### src/rtl/amp_adc_reader_if.sv
// SPI read path between the ADC reader and the dual-channel ADC.
// The master side generates SCK and the conversion trigger and samples MISO.
interface amp_adc_reader_if;
    logic SPI_SCK;
    logic SPI_MISO;
    logic AD_CONV;

    modport master (
        output SPI_SCK,
        output AD_CONV,
        input  SPI_MISO
    );

    modport slave (
        input  SPI_SCK,
        input  AD_CONV,
        output SPI_MISO
    );
endinterface

### src/rtl/amp_adc_reader.sv
// Dual-channel 14-bit ADC reader: one AD_CONV pulse plus a 34-bit SPI read per
// frame. Both samples are presented with a one-cycle data_valid strobe.
module amp_adc_reader #(
    parameter int unsigned CLK_DIV    = 2,
    parameter int unsigned FRAME_BITS = 34
) (
    input  logic                    clock_in,
    input  logic                    reset,
    input  logic                    start,
    amp_adc_reader_if.master        spi,
    output logic                    busy,
    output logic [13:0]             ch0_data,
    output logic [13:0]             ch1_data,
    output logic                    data_valid
);

    localparam int unsigned DivW = (CLK_DIV > 1) ? $clog2(CLK_DIV) : 1;
    localparam int unsigned CntW = $clog2(FRAME_BITS);

    localparam logic [DivW-1:0] DivLast  = DivW'(CLK_DIV - 1);
    localparam logic [CntW-1:0] LastBit  = CntW'(FRAME_BITS - 1);
    // Sample windows inside the frame; the remaining counts are ADC hi-Z bits.
    localparam logic [CntW-1:0] Ch0First = CntW'(2);
    localparam logic [CntW-1:0] Ch0Last  = CntW'(15);
    localparam logic [CntW-1:0] Ch1First = CntW'(18);
    localparam logic [CntW-1:0] Ch1Last  = CntW'(31);

    typedef enum logic [1:0] {StIdle, StConv, StShift} state_e;

    state_e          state_q, state_d;
    logic [DivW-1:0] div_q, div_d;
    logic            sck_q, sck_d;
    logic            conv_q, conv_d;
    logic [CntW-1:0] bit_cnt_q, bit_cnt_d;
    logic [13:0]     sh0_q, sh0_d;
    logic [13:0]     sh1_q, sh1_d;
    logic [13:0]     ch0_q, ch0_d;
    logic [13:0]     ch1_q, ch1_d;
    logic            dv_q, dv_d;

    logic tick;
    logic fall_tick;

    assign tick      = (div_q == DivLast);
    // SCK is high just before a falling tick, so the tick takes it low.
    assign fall_tick = tick && sck_q;

    // State register.
    always_ff @(posedge clock_in) begin
        if (reset) begin
            state_q <= StIdle;
        end else begin
            state_q <= state_d;
        end
    end

    // Next-state logic: CONV lasts one SCK period, SHIFT ends on the last fall.
    always_comb begin
        state_d = state_q;
        unique case (state_q)
            StIdle:  if (start) state_d = StConv;
            StConv:  if (fall_tick) state_d = StShift;
            StShift: if (fall_tick && (bit_cnt_q == LastBit)) state_d = StIdle;
            default: state_d = StIdle;
        endcase
    end

    // Output and datapath next-state: divider, SCK, shift registers, capture.
    always_comb begin
        div_d     = '0;
        sck_d     = 1'b0;
        conv_d    = (state_d == StConv);
        bit_cnt_d = bit_cnt_q;
        sh0_d     = sh0_q;
        sh1_d     = sh1_q;
        ch0_d     = ch0_q;
        ch1_d     = ch1_q;
        dv_d      = 1'b0;

        if (state_q != StIdle) begin
            div_d = tick ? '0 : div_q + 1'b1;
            sck_d = tick ? ~sck_q : sck_q;
        end

        if ((state_q == StConv) && fall_tick) begin
            bit_cnt_d = '0;
        end

        if ((state_q == StShift) && fall_tick) begin
            bit_cnt_d = bit_cnt_q + 1'b1;
            if ((bit_cnt_q >= Ch0First) && (bit_cnt_q <= Ch0Last)) begin
                sh0_d = {sh0_q[12:0], spi.SPI_MISO};
            end
            if ((bit_cnt_q >= Ch1First) && (bit_cnt_q <= Ch1Last)) begin
                sh1_d = {sh1_q[12:0], spi.SPI_MISO};
            end
            if (bit_cnt_q == LastBit) begin
                ch0_d     = sh0_q;
                ch1_d     = sh1_q;
                dv_d      = 1'b1;
                bit_cnt_d = '0;
            end
        end
    end

    // Datapath registers; reset aborts any frame and clears captured data.
    always_ff @(posedge clock_in) begin
        if (reset) begin
            div_q     <= '0;
            sck_q     <= 1'b0;
            conv_q    <= 1'b0;
            bit_cnt_q <= '0;
            sh0_q     <= '0;
            sh1_q     <= '0;
            ch0_q     <= '0;
            ch1_q     <= '0;
            dv_q      <= 1'b0;
        end else begin
            div_q     <= div_d;
            sck_q     <= sck_d;
            conv_q    <= conv_d;
            bit_cnt_q <= bit_cnt_d;
            sh0_q     <= sh0_d;
            sh1_q     <= sh1_d;
            ch0_q     <= ch0_d;
            ch1_q     <= ch1_d;
            dv_q      <= dv_d;
        end
    end

    assign spi.SPI_SCK = sck_q;
    assign spi.AD_CONV = conv_q;
    assign busy        = (state_q != StIdle);
    assign ch0_data    = ch0_q;
    assign ch1_data    = ch1_q;
    assign data_valid  = dv_q;

endmodule

### src/flat_wrapper.sv
// flat-port wrapper written by rule: the top's interface ports become plain ports
module amp_adc_reader_flat 
#(
    parameter int unsigned CLK_DIV    = 2,
    parameter int unsigned FRAME_BITS = 34
)
  (clock_in, reset, start, busy, ch0_data, ch1_data, data_valid, spi_SPI_SCK, spi_AD_CONV, spi_SPI_MISO);
  amp_adc_reader_if spi_i ();
  input  logic clock_in;
  input  logic reset;
  input  logic start;
  output logic busy;
  output logic [13:0] ch0_data;
  output logic [13:0] ch1_data;
  output logic data_valid;
  output wire logic [$bits(spi_i.SPI_SCK)-1:0] spi_SPI_SCK;
  output wire logic [$bits(spi_i.AD_CONV)-1:0] spi_AD_CONV;
  input wire logic [$bits(spi_i.SPI_MISO)-1:0] spi_SPI_MISO;
  assign spi_SPI_SCK = spi_i.SPI_SCK;
  assign spi_AD_CONV = spi_i.AD_CONV;
  assign spi_i.SPI_MISO = spi_SPI_MISO;
  amp_adc_reader #(.CLK_DIV(CLK_DIV), .FRAME_BITS(FRAME_BITS)) u_core (.clock_in(clock_in), .reset(reset), .start(start), .spi(spi_i), .busy(busy), .ch0_data(ch0_data), .ch1_data(ch1_data), .data_valid(data_valid));
endmodule
### config.mk
export PLATFORM = ihp-sg13g2
export DESIGN_NAME = amp_adc_reader_flat
export DESIGN_NICKNAME = d
export VERILOG_FILES = /design/src/rtl/amp_adc_reader_if.sv /design/src/rtl/amp_adc_reader.sv /design/src/flat_wrapper.sv
export SDC_FILE = /design/constraint.sdc
export NUM_CORES = 1
export LEC_CHECK = 0
export BUFFER_PORTS_ARGS = -buffer_cell sg13g2_buf_2
export CAP_MARGIN = 20
export CORE_MARGIN = 20
export CORE_UTILIZATION = 50
export DETAILED_ROUTE_END_ITERATION = 16
export PLACE_DENSITY_LB_ADDON = 0.12
export SYNTH_ARGS = -nofsm -noshare
export SYNTH_HDL_FRONTEND = slang
export SYNTH_SLANG_ARGS = --single-unit
### constraint.sdc
create_clock -name clock_in -period 1.41 [get_ports clock_in]
set_clock_uncertainty 0.1 [all_clocks]
set_input_delay 0.282 -clock clock_in [delete_from_list [all_inputs] [get_ports clock_in]]
set_output_delay 0.282 -clock clock_in [all_outputs]
set_load 0.05 [all_outputs]
-- Word level (Yosys, flattened, before mapping)
Cells that the tools add are included.
- add/subtract/negate cells: 2
- magnitude comparators: 4
- eq/ne operators: 4
- mux-type cells: 8
- bitwise gates (word level): 3
- reduce and logical (&&, ||, !) cells: 15
- operator list (cell ; number):
    $mux W6 ; 3
    $add A6 B1 Y6 const B ; 1
    $eq A6 B6 Y1 const B ; 1
    $ge A6 B2 Y1 const B ; 1
    $ge A6 B5 Y1 const B ; 1
    $le A6 B4 Y1 const B ; 1
    $le A6 B5 Y1 const B ; 1
    $logic_and A1 B1 Y1 ; 6
    $mux W2 ; 3
    $pmux W2 S3 ; 1
    $reduce_and A2 Y1 ; 3
    $eq A2 B1 Y1 const B ; 2
    $reduce_bool A2 Y1 ; 2
    $reduce_or A2 Y1 ; 2
    $not A1 Y1 ; 3
    $reduce_or A3 Y1 ; 1
    $eq A2 B2 Y1 const B ; 1
    $logic_not A2 Y1 ; 1
    $add A1 B1 Y1 const B ; 1
    $mux W1 ; 1
- register bits: 68
- input port bits: 4
- output and inout bits: 32
- word-level logic and storage cells: 46

-- Longest topological paths before layout
- word-level depth: 5
- gate-level depth with buffers: 7
- depth with buffers taken out: 4

-- Worst setup path after synthesis
OpenSTA, ideal clock, no wires.
- kind: reg-to-reg
- start: reg u_core.sck_q (netlist: u_core.spi.SPI_SCK)
- end: reg u_core.ch0_q[11] (netlist: u_core.ch0_data[11])
- library setup time: 0.128 ns
- arrival: 1.251 ns
- data required time: 1.182 ns
- setup slack: -0.069 ns
- stages on the path, launching flop included: 6
- buffers on the path: 1
- clock period less this slack: 1.479 ns
- cells stage by stage: dfrbpq_1 -> nand2_1 -> nor4_2 -> buf_8 -> nand2_2 -> a21oi_2
- word-level cells in the longest chain between the ends: 3
- ends and longest elaborated chain (what ; RTL line ; RTL):
    start: declaration ; amp_adc_reader.sv:32 ; logic sck_q, sck_d;
    start signal: assignment ; amp_adc_reader.sv:120 ; sck_q <= sck_d;
    $logic_and A1 B1 Y1 ; amp_adc_reader.sv:46 ; assign fall_tick = tick && sck_q;
    $logic_and A1 B1 Y1 ; amp_adc_reader.sv:89 ; if ((state_q == StShift) && fall_tick) begin
    $reduce_and A2 Y1 (no source line) ; - ;
    end signal: assignment ; amp_adc_reader.sv:125 ; ch0_q <= ch0_d;
    end: declaration ; amp_adc_reader.sv:37 ; logic [13:0] ch0_q, ch0_d;
No other way between the ends.
A chain may end at the register's enable or synchronous reset.

-- Final worst setup path
- start: reg u_core.bit_cnt_q[1]
- end: reg u_core.ch1_q[1] (netlist: u_core.ch1_data[1])
- word-level cells in the longest chain between the ends: 2
- ends and longest elaborated chain (what ; RTL line ; RTL):
    start: declaration ; amp_adc_reader.sv:34 ; logic [CntW-1:0] bit_cnt_q, bit_cnt_d;
    start signal: assignment ; amp_adc_reader.sv:122 ; bit_cnt_q <= bit_cnt_d;
    $eq A6 B6 Y1 ; amp_adc_reader.sv:97 ; if (bit_cnt_q == LastBit) begin
    $reduce_and A2 Y1 (no source line) ; - ;
    end signal: assignment ; amp_adc_reader.sv:126 ; ch1_q <= ch1_d;
    end: declaration ; amp_adc_reader.sv:38 ; logic [13:0] ch1_q, ch1_d;
No other way between the ends.

==> results by group <==
Clocking
  – Post CTS Setup Buffer Count: 0
  – CTS tree: built
  – Clock Latency Late Sink: between 0.3 and 0.4 ns
  – Clock transition at path regs: 0.03 ns
  – CTS buffer count: 17
  – Htree depth: 4
  – CTS Sinks: 67
  – Clk root buf: buf_4
  – CTS Buffer Depth: 2

Die
  – Initial Util: 0.5175
  – Site Rows: 27
  – Ports: 36
  – Die width: 145.4 µm
  – Placeable Area: between 10000 and 15000 µm²
  – Die area: 21130 µm²
  – Die Height: around 150 µm
  – Tap Cells: 0

Critical path
  – Worst setup EP type: flop
  – Arrival @ worst endpoint: ~1.4 ns
  – Worst path bufs/invs: 1
  – Slowest CP cell: or4_2
  – CP delay by family, top: simple AND/OR/NAND/NOR gates
  – Crit Path Max Fanout: 8
  – Max incr delay on CP: between 0.3 and 0.4 ns
  – Reg-to-reg slack, setup: 0.09 ns
  – Worst r2r dst: u_core.ch1_data[1]$_SDFFE_PP0P_
  – Worst setup SP type: flop
  – Reg-to-Reg Start: u_core.bit_cnt_q[1]$_SDFFE_PP0P_
  – Ordered cell list for the critical path: or3_1, or4_2, buf_1, nand2_1, a21oi_2
  – R2R depth: 5
  – CP Data Required Time: approximately 1.5 ns
  – Setup CP Type: flop to flop

Power
  – Pwr Density: 584.8 nW/µm²
  – Internal power: roughly 3.5 mW
  – Flop pwr share: 0.633
  – Gate power share: 0.018
  – Net Sw Frac: 0.1469
  – Leak Pwr: between 200 and 300 nW
  – Max rail drop VDD: 16.27 mV
  – Clock network fraction of design power: 0.349
  – Psw: 597.8 µW

STA
  – Max-fanout violation count: 1
  – Period utilization: 0.9389
  – Worst relative slew slack: 0.8947
  – Hold slack: around 0.044 ns
  – Fmax: 0.7553 GHz
  – Setup Viol. Count Final: 0
  – Worst slew pin tran: roughly 0.26 ns
  – Slew Viols, Final: 0
  – Min Tclk post-route: about 1.3 ns
  – RSZ-0062 raised after global routing: false
  – Post-route setup TNS: 0 ns
  – Hold Vio Cnt, Final: 0

Synth
  – Post-synthesis simple-gate area fraction: 0.2317
  – Compound-cell area share of the yosys netlist: 0.1330
  – Seq/Total Area, Yosys: 0.5912
  – Xor/xnor share of the synthesized area: 0.005229
  – Cell accounting for the most synthesized area: dfrbpq_1
  – Mapped Cells: roughly 310
  – Synthesized area: between 5000 and 6000 µm²
  – Main combinational cell family by area after synthesis: simple AND/OR/NAND/NOR gates
  – Mux cell area share after synthesis: 0
  – Post-synth cell types: 29
  – Most area-consuming cells after synthesis: dfrbpq_1, nand2_1, a21oi_1
  – Synth Warn #: 1
  – Top-area cell type share of the netlist area: 0.5912
  – Post-Syn Area per Cell: 17.74 µm²
  – Number of synthesized register bits: 67

Drt
  – Initial DRC count: approximately 160
  – # DRC: 0
  – Final wirelength: between 8 and 9 mm
  – Detailed Routing Iterations Pass 1: 5
  – Via density: between 5 and 6
  – Detail Route Antenna Nets: 0
  – Wirelength per Cell: between 15 and 20 µm
  – Vias: 2329

Run
  – Total of max-cap violations: 0

Layout
  – Final std cells w/o fill: about 460
  – Final nets: ~450
  – Share of layout cells above drive strength 1: 0.2386
  – Number of antenna diodes: 0
  – Area delta synth->final: 25.36%
  – Design area: slightly below 7000 µm²

GRT
  – Overall global routing resource usage: 0.06019
  – Initial antenna violation count: 0
  – Largest net degree at the start of global routing: 17
  – GRT overflow: 0
  – Number of global-route vias before repair: about 2500
  – Wire length of the first global-routing pass: about 15 mm

Hold path
  – Worst Hold Class: primary input to flop
  – Hold Crit Depth: 3
  – Hold_sp: spi_SPI_MISO
  – Hold endpoint: u_core.sh1_q[0]$_SDFFE_PP0P_

Placed design
  – Post-DP HPWL: about 6.7 mm
  – Placed insts: between 400 and 500
  – IO buf count: 35
  – Routability congestion estimate: slightly below 0.5
  – Area after DPL: around 6500 µm²

Status
  – Status: complete, but fails checks
  – Failing checks: fanout limit
[power by group through the flow]
stage	sequential (mW)	combinational [mW]	clock, mW
2_1_floorplan	2.61	0.0446	0
6_report	2.58	0.0718	1.42
3_3_place_gp	2.60	0.0674	0
3_5_place_dp	2.60	0.0679	0
5_1_grt	2.58	0.0815	1.54
4_1_cts	2.58	0.0696	1.45
[worst max path at each step]
stage	slack [ns]	end	cells after the start	from
CTS	0.04	u_core.ch0_data[11]$_SDFFE_PP0P_	5	u_core.bit_cnt_q[1]$_SDFFE_PP0P_
global placement	0.10	u_core.ch0_data[11]$_SDFFE_PP0P_	5	u_core.bit_cnt_q[1]$_SDFFE_PP0P_
global route	0.01	u_core.ch0_data[3]$_SDFFE_PP0P_	5	u_core.bit_cnt_q[1]$_SDFFE_PP0P_
finish	0.09	u_core.ch1_data[1]$_SDFFE_PP0P_	5	u_core.bit_cnt_q[1]$_SDFFE_PP0P_
floorplan	0.01	u_core.ch0_data[11]$_SDFFE_PP0P_	5	u_core.spi.SPI_SCK$_SDFFE_PP0P_
detailed placement	0.06	u_core.ch1_data[2]$_SDFFE_PP0P_	5	u_core.bit_cnt_q[1]$_SDFFE_PP0P_
[what timing repair did]
action,CTS,global route
gates resized for setup,0,2
endpoints found under the hold margin,2,0
endpoints found under the setup margin,0,14
hold buffers,1,0
[cells in the mapped netlist (all sizes together)]
master and count:
and2 1, xnor2 2, dfrbpq 67, nand3b 2, a22oi 2, o21ai 5, nand4 5, or2 2
a21oi 62, nor2 6, nor3 6, buf 21, nand2b 1, tiehi 1, inv 2, nand2 116
or4 1, nor2b 3, and4 2, nor4 1, nand3 2, and3 2, or3 1
[routing by layer]
metal	track usage	vias up	wire length, µm
Metal3	0.09063	29	3615
Metal1	-	1317	-
Metal2	0.1586	983	5069
Metal5	0	-	0
Metal4	0	0	157
[cell families after synthesis]
group,count (synthesis)
AO/OA/AOI/OAI,69
XOR/XNOR,2
AND/OR/NAND/NOR,151
other,1
buffers and inverters,23
flip-flops,67
[registers in the layout (all words and copies together) (netlist names)]
signal,count
u_core.ch1_data,14
u_core.bit_cnt_q,6
u_core.sh0_q,14
u_core.data_valid,1
u_core.spi.SPI_SCK,1
u_core.div_q,1
u_core.sh1_q,14
u_core.state_q,2
u_core.ch0_data,14
[worst min-delay path, stage by stage]
cell	delay [ns]
buf_2	0.07
nand2_1	0.04
a21oi_1	0.05
[placed cells by master (no fill, tap or decap), types with 5 or more instances in the layout]
cell and count:
nand2_1 95, dfrbpq_1 67, tiehi 67, buf_2 45
a21oi_1 42, buf_1 24, nand2_2 21, a21oi_2 20
buf_8 18, inv_1 15, nor2_1 6, nor3_1 6
nand4_1 5, o21ai_1 5
[stage by stage]
step                      worst slack [ns]  total power [mW]  utilization
after floorplan                    0.01415             2.652            -
after global placement              0.1021             2.671       0.6038
after detailed placement           0.06204             2.672       0.6038
after CTS                          0.03937             4.101       0.6484
after global routing               0.01218             4.198       0.6487
final                              0.08609             4.070       0.6487
[layout make-up]
| cell class | count | area, µm² |
|---|---|---|
| clock buffer | 17 | 391.9 |
| clock inverter | 13 | 70.76 |
| fill | 544 | 3769 |
| inverter | 2 | 10.89 |
| multi-input combinational | 222 | 2058 |
| sequential | 67 | 3282 |
| tie | 67 | 486.3 |
| timing repair buffer | 73 | 660.4 |
Power figures use the tool's default switching activity.
